===== config.mk =====
export PLATFORM = asap7
export DESIGN_NAME = cla_pipe_adder_flat
export DESIGN_NICKNAME = d
export VERILOG_FILES = /design/src/rtl/cla_pipe_if.sv /design/src/rtl/cla_pipe_adder.sv /design/src/flat_wrapper.sv
export SDC_FILE = /design/constraint.sdc
export NUM_CORES = 1
export LEC_CHECK = 0
export ABC_AREA = 1
export ABC_CLOCK_PERIOD_IN_PS = 440
export BUFFER_PORTS_ARGS = -buffer_cell BUFx2_ASAP7_75t_R
export CAP_MARGIN = 40
export CORE_MARGIN = 2
export CORE_UTILIZATION = 49
export CORNER = TC
export DETAILED_ROUTE_END_ITERATION = 16
export PLACE_DENSITY = 0.81
export SETUP_SLACK_MARGIN = 50.0
export SYNTH_ARGS = -nofsm -noshare
export SYNTH_HDL_FRONTEND = slang
export SYNTH_SLANG_ARGS = --single-unit
export TNS_END_PERCENT = 1

===== constraint.sdc =====
# times in ps, capacitances in fF
create_clock -name clk -period 440 [get_ports clk]
set_input_delay 66 -clock clk [delete_from_list [all_inputs] [get_ports clk]]
set_output_delay 66 -clock clk [all_outputs]
set_load 3 [all_outputs]

===== src/rtl/cla_pipe_if.sv =====
// rtl/cla_pipe_if.sv - operand/result handshake bundle for cla_pipe_adder (CLA_SUB_EN adds sub/ovf)
interface cla_pipe_if #(
  parameter int WIDTH = 16
);
  logic             in_valid;
  logic             in_ready;
  logic [WIDTH-1:0] a;
  logic [WIDTH-1:0] b;
  logic             cin;
  logic             out_valid;
  logic             out_ready;
  logic [WIDTH-1:0] sum;
  logic             cout;
`ifdef CLA_SUB_EN
  logic             sub;
  logic             ovf;
`endif

  // Operand source / result consumer side.
  modport master (
    output in_valid, a, b, cin, out_ready,
`ifdef CLA_SUB_EN
    output sub,
    input  ovf,
`endif
    input  in_ready, out_valid, sum, cout
  );

  // Adder side.
  modport slave (
    input  in_valid, a, b, cin, out_ready,
`ifdef CLA_SUB_EN
    input  sub,
    output ovf,
`endif
    output in_ready, out_valid, sum, cout
  );
endinterface


===== src/rtl/cla_pipe_adder.sv =====
// rtl/cla_pipe_adder.sv - carry-pipelined lookahead adder, one BLK-bit slice per stage (CLA_SUB_EN adds subtract)
module cla_pipe_adder #(
  parameter int WIDTH = 16,
  parameter int BLK   = 4
) (
  input logic        clk,
  input logic        rst,
  cla_pipe_if.slave  bus
);
  localparam int STAGES = WIDTH / BLK;

  if (BLK < 1 || (WIDTH % BLK) != 0) begin : g_bad_cfg
    $error("cla_pipe_adder: WIDTH must be a positive multiple of BLK");
  end

  // BLK-bit generate/propagate lookahead.
  // Returns {carry into block MSB, block carry out, block sum}.
  function automatic logic [BLK+1:0] cla_block(input logic [BLK-1:0] x,
                                               input logic [BLK-1:0] y,
                                               input logic           c0);
    logic [BLK-1:0] g;
    logic [BLK-1:0] p;
    logic [BLK:0]   c;
    logic           term;
    logic           pp;
    g    = x & y;
    p    = x ^ y;
    c[0] = c0;
    for (int i = 0; i < BLK; i++) begin
      // Carry in survives only if every lower bit propagates.
      term = c0;
      for (int j = 0; j <= i; j++) term = term & p[j];
      // Any generate at bit j whose higher bits up to i all propagate.
      for (int j = 0; j <= i; j++) begin
        pp = g[j];
        for (int k = j + 1; k <= i; k++) pp = pp & p[k];
        term = term | pp;
      end
      c[i+1] = term;
    end
    return {c[BLK-1], c[BLK], p ^ c[BLK-1:0]};
  endfunction

  logic             adv;
  logic [WIDTH-1:0] b_eff;
  logic             c_eff;

  // Subtraction folds into the adder as a + ~b + 1 at the pipe entry.
`ifdef CLA_SUB_EN
  assign b_eff = bus.sub ? ~bus.b : bus.b;
  assign c_eff = bus.sub ? 1'b1 : bus.cin;
`else
  assign b_eff = bus.b;
  assign c_eff = bus.cin;
`endif

  for (genvar k = 0; k < STAGES; k++) begin : g_stage
    logic             v;
    logic             c;
    logic [WIDTH-1:0] s_r;
    logic             v_in;
    logic             ci;
    logic [WIDTH-1:0] a_in;
    logic [WIDTH-1:0] b_in;
    logic [WIDTH-1:0] s_in;
    logic [WIDTH-1:0] s_nxt;
    logic [BLK+1:0]   res;

    if (k == 0) begin : g_head
      assign v_in = bus.in_valid;
      assign ci   = c_eff;
      assign a_in = bus.a;
      assign b_in = b_eff;
      assign s_in = '0;
    end else begin : g_body
      assign v_in = g_stage[k-1].v;
      assign ci   = g_stage[k-1].c;
      assign a_in = g_stage[k-1].g_skew.a_r;
      assign b_in = g_stage[k-1].g_skew.b_r;
      assign s_in = g_stage[k-1].s_r;
    end

    assign res = cla_block(a_in[k*BLK +: BLK], b_in[k*BLK +: BLK], ci);

    // Lower slices pass through; this stage fills in its own slice.
    always_comb begin
      s_nxt                 = s_in;
      s_nxt[k*BLK +: BLK]   = res[BLK-1:0];
    end

    // Stage valid, block carry and partial sum shift together on advance.
    always_ff @(posedge clk or posedge rst) begin
      if (rst) begin
        v   <= 1'b0;
        c   <= 1'b0;
        s_r <= '0;
      end else if (adv) begin
        v   <= v_in;
        c   <= res[BLK];
        s_r <= s_nxt;
      end
    end

    if (k < STAGES - 1) begin : g_skew
      logic [WIDTH-1:0] a_r;
      logic [WIDTH-1:0] b_r;
      // Operand skew registers carry the not-yet-added upper slices.
      always_ff @(posedge clk or posedge rst) begin
        if (rst) begin
          a_r <= '0;
          b_r <= '0;
        end else if (adv) begin
          a_r <= a_in;
          b_r <= b_in;
        end
      end
    end else begin : g_tail
      logic unused_tail;
      assign unused_tail = ^{a_in, b_in, res[BLK+1]};
    end
  end

  // Global stall: the whole pipe moves only when the output slot frees up.
  assign adv          = ~g_stage[STAGES-1].v | bus.out_ready;
  assign bus.in_ready = adv;
  assign bus.out_valid = g_stage[STAGES-1].v;
  assign bus.sum      = g_stage[STAGES-1].s_r;
  assign bus.cout     = g_stage[STAGES-1].c;

`ifdef CLA_SUB_EN
  logic ovf_q;
  // Signed overflow of the top slice, registered alongside the final sum.
  always_ff @(posedge clk or posedge rst) begin
    if (rst) begin
      ovf_q <= 1'b0;
    end else if (adv) begin
      ovf_q <= g_stage[STAGES-1].res[BLK+1] ^ g_stage[STAGES-1].res[BLK];
    end
  end
  assign bus.ovf = ovf_q;
`endif
endmodule


===== src/flat_wrapper.sv =====
// flat-port wrapper written by rule: the top's interface ports become plain ports
module cla_pipe_adder_flat 
#(
  parameter int WIDTH = 16,
  parameter int BLK   = 4
)
  (clk, rst, bus_in_valid, bus_a, bus_b, bus_cin, bus_out_ready, bus_in_ready, bus_out_valid, bus_sum, bus_cout);
  cla_pipe_if #(.WIDTH(WIDTH)) bus_i ();
  input logic clk;
  input logic rst;
  input wire logic [$bits(bus_i.in_valid)-1:0] bus_in_valid;
  input wire logic [$bits(bus_i.a)-1:0] bus_a;
  input wire logic [$bits(bus_i.b)-1:0] bus_b;
  input wire logic [$bits(bus_i.cin)-1:0] bus_cin;
  input wire logic [$bits(bus_i.out_ready)-1:0] bus_out_ready;
  output wire logic [$bits(bus_i.in_ready)-1:0] bus_in_ready;
  output wire logic [$bits(bus_i.out_valid)-1:0] bus_out_valid;
  output wire logic [$bits(bus_i.sum)-1:0] bus_sum;
  output wire logic [$bits(bus_i.cout)-1:0] bus_cout;
  assign bus_i.in_valid = bus_in_valid;
  assign bus_i.a = bus_a;
  assign bus_i.b = bus_b;
  assign bus_i.cin = bus_cin;
  assign bus_i.out_ready = bus_out_ready;
  assign bus_in_ready = bus_i.in_ready;
  assign bus_out_valid = bus_i.out_valid;
  assign bus_sum = bus_i.sum;
  assign bus_cout = bus_i.cout;
  cla_pipe_adder #(.WIDTH(WIDTH), .BLK(BLK)) u_core (.clk(clk), .rst(rst), .bus(bus_i));
endmodule

======== Word-level counts from Yosys, hierarchy flattened ========
Index checks and enable logic that the tools add are counted.
operators by class
  bitwise gates (word level) .............. 94
operators with widths
  cell               number
  1-bit OR           41
  1-bit AND          40
  4-bit bitwise XOR  8
  4-bit AND          4
  1-bit NOT          1
word-level totals
  register bits ........................... 144
  output and inout port bits .............. 19
  word-level logic and storage cells ...... 112
  input bits .............................. 37

======== Depth between registers and ports, before layout ========
Gate-level depths: netlist of the first run.
  word-level depth ........................ 9
  depth in mapped cells ................... 11
  depth with buffers taken out ............ 11

======== Worst setup path before layout of the first run ========
No wires, ideal clock.
  path kind ............................... register to register
  start point ............................. register u_core.g_stage[0].g_skew.a_r[4]
  end point ............................... register u_core.g_stage[1].s_r[7]
  stages on the path, launching flop included .. 12
  slack ................................... 146.2 ps
  buffers on the path ..................... 0
  arrival time ............................ 271.8 ps
  period minus slack after synthesis ...... 293.8 ps
  setup time .............................. 22.0 ps
  data required time ...................... 418.0 ps
  path through ............................ DFFASRHQNx1 -> INVx1 -> FAx1 -> INVx1 -> FAx1 -> INVx1 -> FAx1 -> INVx1 -> FAx1 -> INVx1 -> OAI21x1 -> NAND2x1
between the ends
  word-level cells in the longest chain between the ends .. 8
  elaborated cells between the ends (all ways) .. 11
  those cells by class .................... bitwise: 11
ends and longest elaborated chain
  what                       RTL line               text
  from (decl)                cla_pipe_adder.sv:105  logic [WIDTH-1:0] a_r;
  from (signal assigned)     cla_pipe_adder.sv:113  a_r <= a_in;
  4-bit bitwise XOR          cla_pipe_adder.sv:27   p = x ^ y;
  1-bit AND (3 in a row)     cla_pipe_adder.sv:32   for (int j = 0; j <= i; j++) term = term & p[j];
  1-bit OR (*) (3 in a row)  cla_pipe_adder.sv:37   term = term | pp;
  4-bit bitwise XOR (*)      cla_pipe_adder.sv:41   return {c[BLK-1], c[BLK], p ^ c[BLK-1:0]};
  to (signal assigned)       cla_pipe_adder.sv:100  s_r <= s_nxt;
  to (decl)                  cla_pipe_adder.sv:60   logic [WIDTH-1:0] s_r;
Mark *: on every way between the ends. The rest lies on a longest branch, timed or not.
A chain may end at the register's enable or synchronous reset.

======== Final worst setup path of the first run ========
  start point ............................. register u_core.g_stage[3].v, in the netlist u_core.bus.out_valid
  end point ............................... output bus_out_valid
RTL lines
  what                    RTL line              text
  from (decl)             cla_pipe_adder.sv:58  logic v;
  from (signal assigned)  cla_pipe_adder.sv:98  v <= v_in;
  to (decl)               flat_wrapper.sv:17    output wire logic [$bits(bus_i.out_valid)-1:0] bus_out_valid;
No word-level cell between the ends.

==> results summary, run 1 <==
The flow ran to the end, and the final reports show no timing, DRC or antenna violations. By area the synthesized netlist is led by DFFASRHQNx1 49%, OAI21x1 19%, NAND2x1 16%. At the end of routability-driven placement, the weighted congestion stood at 0.556. The tree is rooted in a BUFx4.

In this run the power density over the cells is 14200 nW/µm². The maximum number of pins on one net before global-route repair came out at 96. Dividing the detail-routed wire length by the instance count gives 1.43 µm. The slew at the pin with the worst max-slew slack is 271 ps. The total negative slack for setup checks is 0 ps. The area used by multi-input combinational logic came out at 29.8 µm².

After the first detailed-routing iteration, the DRC count stood at 115. The number of DRC violations after detailed routing is 0. 0 antenna diodes ended up in the layout. The number of placed instances with taps included is 751. The layer flagged by global routing as most heavily used is M2. Using the TritonRoute via totals, the vias-per-cell ratio works out to 5.55. The die boundary width came out at 16.4 µm. Of the post-synthesis cell area, the dominant cell type holds 0.486.

Max-cap violations in this run came to 0. The cell area after synthesis is 74.8 µm². The number of clock buffers added by TritonCTS is 9. The initial core utilization came out at 0.502. The fraction of layout cells with a size suffix above 1 is 0.120. For this design the static power due to leakage is 46.3 nW. The M2 capacity usage during global routing is 0.122.

The share of the clock period used by the worst path after layout came out at 0.835. The number of cells produced by synthesis is 536. The total area inside the core boundary comes to 149 µm². In this run the vertical extent of the chip is 16.4 µm. The setup skew after layout is 4.35 ps. The largest total area in the synthesized netlist belongs to DFFASRHQNx1. The post-synthesis async set-or-reset flop share came out at 1.00. The sum of overflow across all layers after global routing is 0. Wires add up to 1.10 mm.

The largest fanout on the critical path is 58. The hold violation total from the final report came out at 0. The pre-antenna-repair detailed-routing pass consisted of 3 iterations.

The final critical delay including setup and external delays came out at 368 ps. By count the netlist is led by 140 x NAND2x1, 129 x INVx1, 120 x OAI21x1, 96 x DFFASRHQNx1, 16 x FAx1. The HPWL after detailed placement came out at 799 µm. For this run, the register share of the synthesized area comes to 0.486.

For this run, the total global-route usage over all layers was measured as 0.0542. The worst vdd rail ir drop came out at 4.18 mV. Setup repair after global routing left no endpoint under its margin.

The number of flip-flops and latches in the synthesized netlist is 96. The latest clock arrival within the worst-skew pair is 64 ps. The final non-filler cell total came out at 767. In this run the number of H-tree levels came out at 3. The final number of setup-violating endpoints came out at 0.

The via count of the first global-routing pass is 4138. The clock passes through at most 2 buffers. The sequential cells in the finished layout cover a total of 36.4 µm². In this run the core area contains 45 standard-cell rows. For the worst setup path, the data required time is 374 ps.

The area of the die came out at 268 µm². TritonCTS built the clock tree. The clock-pin transition on the worst setup and hold timing paths is 26 ps. For this block, the via count after detailed routing is 4260. The first global-routing pass estimated 1.93 mm of wire. In this run the tool buffered the top-level ports with 55 buffer cells.

The count of different cell masters after synthesis came out at 14. The total clock sinks came out at 96. The post-route antenna net violation count came out at 0. The maximum clock frequency is 2720 MHz.

The critical path startpoint category is a flop. The warning count from the yosys run is 1. The area growth from synthesis to final layout came out at 14.6%. The M3 usage came out at 0.102. The data arrival time of the critical path is 302 ps. The count of fill cells added during filler insertion is 787. The fraction of M4 tracks used by global routing came out at 0.0211. The worst setup path is captured at an output port.

The worst relative slew slack came out at 0.154. The synthesized area per cell came out at 0.140 µm². In the post-synthesis netlist, the cell with the most instances is NAND2x1. The number of slew-limit violations in the final report is 0. In the synthesized netlist the dominant register cell turns out to be DFFASRHQNx1. The number of top-level pins came out at 56. The worst hold path belongs to the class in -> reg. The total setup buffers inserted after CTS came out at 0. The final layout net count is 725. The critical path in this run is classified as reg -> out.
## logic make-up (layout without fill, tap and decap cells)
family / after synthesis / after routing / share of synthesized area
simple gates: 142 / 142 / 0.168
flops: 96 / 96 / 0.486
fa+ha+maj: 16 / 16 / 0.0436
compound gates: 120 / 120 / 0.187
other cells: 1 / 96 / 0.000584
buf+inv: 161 / 207 / 0.115
## per-stage QoR
step	utilization	total power [mW]	hold WS [ps]	area, µm²	worst slack (ps)
2_1_floorplan	-	1.03	54.6	79.0	120
3_3_place_gp	0.560	1.08	55.9	83.4	123
3_5_place_dp	0.565	1.10	56.7	84.1	119
4_1_cts	0.575	1.23	9.92	85.7	57.7
5_1_grt	0.576	1.28	7.10	85.7	55.7
6_report	0.576	1.22	12.4	85.7	72.5
## placed cells by master (no fill, tap or decap), types with 3 or more instances in the layout
| cell type | netlist | layout |
|---|---|---|
| NAND2x1 | 140 | 140 |
| INVx1 | 129 | 128 |
| OAI21x1 | 120 | 120 |
| DFFASRHQNx1 | 96 | 96 |
| TIEHIx1 | 1 | 96 |
| BUFx2 | 14 | 58 |
| FAx1 | 16 | 16 |
| BUFx4 | 0 | 9 |
| BUFx6f | 2 | 3 |
## layer usage
metal	wire [µm]	vias to the layer above
M7	0	-
M6	0	0
M5	46	0
M4	91	32
M3	526	148
M2	431	2367
M1	-	1713
## layout make-up
class | instances | area share
Clock buffer | 14 | 0.0162
Clock inverter | 2 | 0.00204
Inverter | 130 | 0.0670
Multi-Input combinational cell | 278 | 0.348
Sequential cell | 96 | 0.424
Tap cell | 90 | 0.0306
Tie cell | 96 | 0.0490
Timing Repair Buffer | 61 | 0.0633
## registers in the layout (all words and copies together), names as in the netlist
name / cells
u_core.g_stage.c: 3
u_core.g_stage.s_r: 24
u_core.bus.cout: 1
u_core.g_stage.g_skew.b_r: 24
u_core.g_stage.g_skew.a_r: 24
u_core.bus.sum: 16
u_core.bus.out_valid: 1
u_core.g_stage.v: 3
## critical path, stage by stage (launching register included)
cell,delay (ps)
DFFASRHQNx1,75
BUFx10,52
BUFx24,49
INVx1,17
BUFx2,26
## what timing repair did
action | CTS | global route
endpoints found under the hold margin | 0 | 0
hold buffers | 0 | 0
setup endpoints to repair | 0 | 1
gates resized for setup | 0 | 2
## power by group
part / switching [mW] / total, mW / leakage (nW) / internal, mW
registers: 0.0428 / 0.451 / 16.7 / 0.408
clock network: 0.0809 / 0.136 / 1.79 / 0.0555
logic: 0.417 / 0.634 / 27.9 / 0.217
total: 0.541 / 1.22 / 46.3 / 0.681
## final timing paths
path | from | endpoint | slack (ps) | cells after the start
max | u_core.bus.out_valid$_DFFE_PP0P_ | bus_out_valid | 72 | 4
min | bus_a[10] | u_core.g_stage[0].g_skew.a_r[10]$_DFFE_PP0P_ | 12 | 3
max reg2reg | u_core.g_stage[0].g_skew.a_r[4]$_DFFE_PP0P_ | u_core.g_stage[1].s_r[7]$_DFFE_PP0P_ | 126 | 11
min reg2reg | u_core.g_stage[0].g_skew.a_r[10]$_DFFE_PP0P_ | u_core.g_stage[0].g_skew.a_r[10]$_DFFE_PP0P_ | 55 | 1
max in group asynchronous | rst | u_core.g_stage[1].s_r[7]$_DFFE_PP0P_ | 295 | 4
min in group asynchronous | rst | u_core.g_stage[1].v$_DFFE_PP0P_ | 16 | 2
(Power assumes the default switching activity.)
==> run 2, diff against run 1 <==
ABC_CLOCK_PERIOD_IN_PS = 330   (was 440)
PLACE_DENSITY = 0.83   (was 0.81)
clock period = 330 ps   (was 440 ps; I/O delays follow)
==> results summary, run 2 (synthesis gave the netlist of run 1 again) <==
The flow ran to the end, and the final reports show no timing, DRC or antenna violations. The vias per cell is 5.65. The TritonCTS clock tree is done. The data required time at the worst endpoint came out at 281 ps.

The finished layout holds 796 standard cells, fillers aside. The final weighted congestion in routability-driven placement came out at 0.553. Clock-pin slew was measured on the worst setup and hold paths at 28 ps. In this run the clock root is driven by a BUFx4.

The worst setup path is captured at an output port. In this run the core area contains 45 standard-cell rows. The number of slew-limit violations in the final report came out at 0. In the global route stage, overall resource usage came out at 0.0549. The worst register-to-register path ends at u_core.g_stage[1].s_r[7]$_DFFE_PP0P_. In the final layout, the share of cells above drive strength 1 is 0.161. The M2 wire length came out at 417 µm.

Detailed routing inserted a total of 4494 vias. In this run the worst path has a maximum fanout of 18. The violation count after the first detailed-route iteration is 55. The number of placed instances with taps included is 750.

The H-tree was split into 3 levels. Leaving out fill and tap cells, the most frequent cells in the layout are 140 x NAND2x1, 124 x INVx1, 120 x OAI21x1. The total power draw is 1.67 mW. The initial utilization of the core area, before any placement, comes to 0.502. The count of fill cells added during filler insertion came out at 748. The largest registers in the layout are u_core.g_stage.g_skew.a_r x24, u_core.g_stage.g_skew.b_r x24, u_core.g_stage.s_r x24. The final critical delay including setup and external delays is 310 ps.

The wire length on M3 came out at 567 µm. After the last flow step, the layout net total stands at 754. The hold violation total from the final report is 0. The first-pass GRT wire length came out at 2.00 mm. The setup skew after layout is 4.35 ps.

The pre-antenna-repair detailed-routing pass consisted of 2 iterations. The number of max-cap violations is 0. The share of the clock period used by the worst path after layout is 0.940. The final number of setup-violating endpoints is 0. The die covers 268 µm².

The worst setup path is of the reg -> out kind. The worst vdd rail ir drop came out at 5.78 mV. The maximum clock frequency is 3220 MHz. The slew at the pin with the worst max-slew slack is 190 ps. The total negative slack for setup checks came out at 0 ps. The total clock sinks came out at 96. The die boundary width came out at 16.4 µm.

The number of I/O port buffers is 55. The area growth from synthesis to final layout came out at 17.7%. STA classifies the critical path startpoint as a flop. In the detailed route, the total length drawn on M4 is 104 µm. The commonest non-fill, non-tap cell in the layout is NAND2x1. The total power divided by cell area is 18900 nW/µm². The standby leakage power came out at 48.8 nW. The number of top-level pins came out at 56. The utilization after layout is 0.592.

The number of cells on the worst reg-to-reg path is 11. Setup repair after global routing could not meet its margin everywhere. The post-route antenna net violation count is 0. The worst relative slew slack came out at 0.406. The floorplan step set the die height to 16.4 µm.

The worst hold path belongs to the class in -> async. After global routing the overflow that remains totals 0. The number of DRC violations after detailed routing came out at 0.

The maximum number of pins on one net before global-route repair came out at 97. The latest clock arrival within the worst-skew pair came out at 65 ps. The worst hold slack across all endpoints came out at 6.72 ps.

The number of clock buffers added by TritonCTS is 9. The data arrival time of the critical path came out at 261 ps. The number of antenna diodes is 0.

No sink is reached through more buffers than the 2 on the longest clock path. The detailed-route wire length per cell is 1.42 µm. The HPWL after detailed placement came out at 799 µm. The critical register-to-register path startpoint is u_core.g_stage[0].g_skew.a_r[4]$_DFFE_PP0P_. The area inside the core boundary is 149 µm². The worst register-to-register path has a setup slack of 22 ps. The post-detailed-routing wire length came out at 1.13 mm. The via count of the first global-routing pass came out at 4471.
-- run 2: how the worst max path moves through the flow --
stage	from	endpoint	cells after the start
2_1_floorplan	u_core.g_stage[0].g_skew.a_r[4]$_DFFE_PP0P_	u_core.g_stage[1].s_r[7]$_DFFE_PP0P_	11
3_5_place_dp	u_core.g_stage[0].g_skew.a_r[4]$_DFFE_PP0P_	u_core.g_stage[1].s_r[7]$_DFFE_PP0P_	11
5_1_grt	u_core.g_stage[1].g_skew.a_r[8]$_DFFE_PP0P_	u_core.g_stage[2].s_r[11]$_DFFE_PP0P_	11
3_3_place_gp	u_core.g_stage[0].g_skew.a_r[4]$_DFFE_PP0P_	u_core.g_stage[1].s_r[7]$_DFFE_PP0P_	11
6_report	u_core.bus.out_valid$_DFFE_PP0P_	bus_in_ready	4
4_1_cts	u_core.g_stage[0].g_skew.a_r[4]$_DFFE_PP0P_	u_core.g_stage[1].s_r[7]$_DFFE_PP0P_	11
-- run 2: repair_timing --
action	in CTS	in global routing
endpoints found under the hold margin	25	0
setup buffers	3	1
resized for setup	6	2
setup endpoints to repair	9	11
pin swaps	2	3
gates cloned	0	1
hold buffers	25	0
-- run 2: area by class of cell --
| class | instances | area (µm²) | share of cell area |
|---|---|---|---|
| Tie cell | 96 | 4.20 | 0.0477 |
| Multi-Input combinational cell | 278 | 29.8 | 0.338 |
| Inverter | 130 | 5.80 | 0.0659 |
| Clock buffer | 12 | 1.44 | 0.0164 |
| Tap cell | 90 | 2.62 | 0.0298 |
| Clock inverter | 4 | 0.321 | 0.00364 |
| Sequential cell | 96 | 36.4 | 0.413 |
| Timing Repair Buffer | 90 | 7.54 | 0.0855 |
-- run 2: critical path, stage by stage, from the launching register on --
cell         delay, ps
DFFASRHQNx1         79
BUFx3               30
NOR2x2              14
INVx3               28
BUFx2               38
-- run 2: power breakdown --
group	switching [mW]	internal [mW]	total [mW]	leakage, nW
Clock	0.112	0.0852	0.197	2.15
Sequential	0.0593	0.544	0.603	16.7
Combinational	0.566	0.303	0.868	30.0
Total	0.737	0.932	1.67	48.8
-- run 2: metrics by stage --
stage | instance area (µm²) | setup slack [ps]
5_1_grt | 88.1 | 3.45
2_1_floorplan | 79.0 | 36.2
3_3_place_gp | 83.6 | 19.1
4_1_cts | 87.7 | 19.1
6_report | 88.1 | 19.7
3_5_place_dp | 83.6 | 12.9
-- run 2: metal layers --
metal,track usage,part of all wire
M6,0,0
M2,0.123,0.37
M3,0.108,0.50
M7,0,0
M4,0.0169,0.092
M5,0.0210,0.038
==> run 3, diff against run 2 <==
ABC_AREA = unset   (was 1)
PLACE_DENSITY = 0.84   (was 0.83)
==> results summary, run 3 <==
The area share of the largest cell type after synthesis is 0.550. The fraction of layout cells with a size suffix above 1 came out at 0.321. The synthesized-area fraction occupied by xor and xnor cells is 0. The count of nets left with antenna violations once routing finished came out at 0.

STA classifies the critical path startpoint as a flop. The worst-case IR drop observed on VDD is 7.53 mV. The violation count after the first detailed-route iteration is 126. The final critical delay including setup and external delays came out at 306 ps.

Of the total synthesized cell area, the portion taken by full adders, half adders and majority gates is 0.0494. The run finished with clean final reports. The post-synthesis async set-or-reset flop share is 1.00. The first-pass GRT wire length came out at 1.96 mm.

The tree is rooted in a BUFx4. The row count came out at 42. The count of buffers added on input and output ports is 55. The H-tree depth came out at 3. Data on the critical path arrives at its endpoint at 353 ps. The final weighted congestion in routability-driven placement came out at 0.571.

In the post-synthesis netlist, the biggest area contributors are DFFASRHQNx1 55%, OA21x2 15%, OAI21x1 6.4%. The proportion of synthesized chip area in sequential cells came out at 0.550. The detailed-route wire length per cell is 1.80 µm. The area inside the core boundary came out at 131 µm². The number of cells produced by synthesis is 413. Of the total synthesized cell area, the portion taken by AND, OR, NAND and NOR gates is 0.00353. The standby leakage power is 44.9 nW. The final number of setup-violating endpoints is 0. Measured against its own limit, the worst slew margin works out to 0.289. The data required time at the worst endpoint is 377 ps. The total overflow left after global routing is 0. The hold violation total from the final report was 0. The total negative slack for setup checks is 0 ps. The slew at the pin with the worst max-slew slack is 227 ps.

The number of antenna diodes came out at 0. CTS saw 96 sinks. The via total after detailed routing came out at 4043. The setup skew after layout is 4.79 ps. In this run the worst hold path is classified as in -> reg. By count the netlist is led by 96 x DFFASRHQNx1, 95 x OA21x2, 75 x INVx1, 36 x OAI21x1, 34 x AOI21x1.

The count of different cell masters after synthesis is 15. The first detailed-routing pass ran for 2 iterations. Across the run, the number of max-cap violations was 0. The die boundary width is 15.6 µm. The synthesized-area fraction occupied by ao, oa, aoi and oai cells came out at 0.303. Counting along the longest clock path gives a buffer depth of 2. The library cells used most frequently in the layout, excluding fill and tap cells, are 96 x DFFASRHQNx1, 96 x TIEHIx1, 95 x OA21x2. The cell area after synthesis came out at 66.1 µm².

The vias per cell is 6.33. In the synthesized netlist the dominant register cell turns out to be DFFASRHQNx1. The category of the critical setup timing path is reg -> reg.

The number of flip-flops and latches in the synthesized netlist came out at 96. The area growth from synthesis to final layout is 16.1%. The floorplan step defined a die boundary enclosing 244 µm². Pin placement for this block handled 56 I/O pins. The global-route usage over all layers is 0.0601. The endpoint class of the critical path is a flop. The clock-pin transition on the worst setup and hold timing paths is 28 ps.

The warning count from the yosys run came out at 1. The largest fanout on the critical path came out at 2. The number of clock buffers inserted by TritonCTS is 9. The initial core utilization came out at 0.505. The largest registers in the layout are u_core.g_stage.g_skew.a_r x24, u_core.g_stage.g_skew.b_r x24, u_core.g_stage.s_r x24. After detailed routing, the number of remaining DRC violations is 0. The most common cell in the synthesized netlist is DFFASRHQNx1. Setup repair after global routing could not meet its margin everywhere. The worst hold slack across all endpoints came out at 12.9 ps. The number of slew-limit violations in the final report is 0. The maximum clock frequency is 3270 MHz. The die is 15.6 µm tall. The latest clock arrival within the worst-skew pair came out at 65 ps.

Entering global routing, the biggest net connects 97 pins. TritonCTS built the clock tree. The dominant cell type by area after synthesis is DFFASRHQNx1. The HPWL after detailed placement came out at 826 µm.

The final layout net count came out at 603. The post-detailed-routing wire length is 1.15 mm. Each instance of the synthesized netlist takes up on average 0.160 µm². The total power divided by cell area is 19600 nW/µm². The largest family of logic cells by synthesized area is compound AO/OA/AOI/OAI gates.

The via count of the first global-routing pass is 3906. Dividing the final minimum period by the clock period gives 0.928.
-- run 3: cell families (layout without fill, tap and decap cells) --
| family | Yosys count | in the layout |
|---|---|---|
| DFF | 96 | 96 |
| other | 1 | 96 |
| buffers and inverters | 108 | 155 |
| adders and majority gates | 16 | 16 |
| AOI/OAI and AO/OA | 190 | 190 |
| and+or+nand+nor | 2 | 2 |
-- run 3: cell type report --
| cell class | count | area, µm² |
|---|---|---|
| flip-flops and latches | 96 | 36.4 |
| tie cells | 96 | 4.20 |
| inverters | 76 | 3.40 |
| well taps | 84 | 2.45 |
| repair buffers | 63 | 5.18 |
| multi-input cells | 208 | 23.5 |
| fillers | 647 | 54.3 |
| clock inverters | 4 | 0.335 |
| clock buffers | 12 | 1.27 |
-- run 3: power breakdown --
group          total [mW]  switching, mW  internal, mW
combinational       0.678          0.369         0.309
sequential          0.643         0.0896         0.553
clock               0.187          0.113        0.0735
-- run 3: critical path, cell delays in order, from the launching register on --
cell         delay (ps)
DFFASRHQNx1          62
INVx2                14
FAx1                 25
INVx1                18
FAx1                 25
INVx1                18
FAx1                 23
INVx1                19
FAx1                 47
OA21x2               24
AOI21x1              13
-- run 3: per-layer routing --
| layer | share of wire | track usage | up-vias | wire length (µm) |
|---|---|---|---|---|
| M2 | 0.36 | 0.131 | 2304 | 409 |
| M1 | - | - | 1471 | - |
| M6 | 0 | 0 | 0 | 0 |
| M5 | 0.037 | 0.0219 | 0 | 43 |
| M3 | 0.51 | 0.122 | 231 | 582 |
| M7 | 0 | 0 | - | 0 |
| M4 | 0.10 | 0.0202 | 37 | 116 |
-- run 3: metrics by stage --
step | util | power, mW | worst slack (ps) | area, µm² | std cells
detailed placement | 0.572 | 1.33 | 24.1 | 75.0 | 622
finish | 0.586 | 1.51 | 23.9 | 76.8 | 639
global placement | 0.570 | 1.31 | 30.3 | 74.7 | 621
global route | 0.586 | 1.57 | 6.48 | 76.8 | 639
CTS | 0.586 | 1.51 | 23.2 | 76.8 | 639
floorplan | - | 1.24 | 42.3 | 70.3 | 508
-- run 3: worst paths after layout --
path	from	endpoint	slack [ps]	cells after the start
max reg2reg	u_core.g_stage[0].g_skew.a_r[4]$_DFFE_PP0P_	u_core.g_stage[1].s_r[7]$_DFFE_PP0P_	24	10
min in group asynchronous	rst	u_core.g_stage[1].g_skew.b_r[15]$_DFFE_PP0P_	14	3
min	bus_b[12]	u_core.g_stage[0].g_skew.b_r[12]$_DFFE_PP0P_	13	3
min reg2reg	u_core.g_stage[2].v$_DFFE_PP0P_	u_core.bus.out_valid$_DFFE_PP0P_	57	1
max	u_core.g_stage[0].g_skew.a_r[4]$_DFFE_PP0P_	u_core.g_stage[1].s_r[7]$_DFFE_PP0P_	24	10
max in group asynchronous	rst	u_core.bus.sum[2]$_DFFE_PP0P_	221	4
-- run 3: timing repair --
item / CTS / global route
setup buffers: 0 / 0
hold buffers: 1 / 0
setup endpoints to repair: 6 / 9
gates resized for setup: 4 / 0
gates cloned: 0 / 0
pin swaps: 1 / 0
hold endpoints to repair: 6 / 0
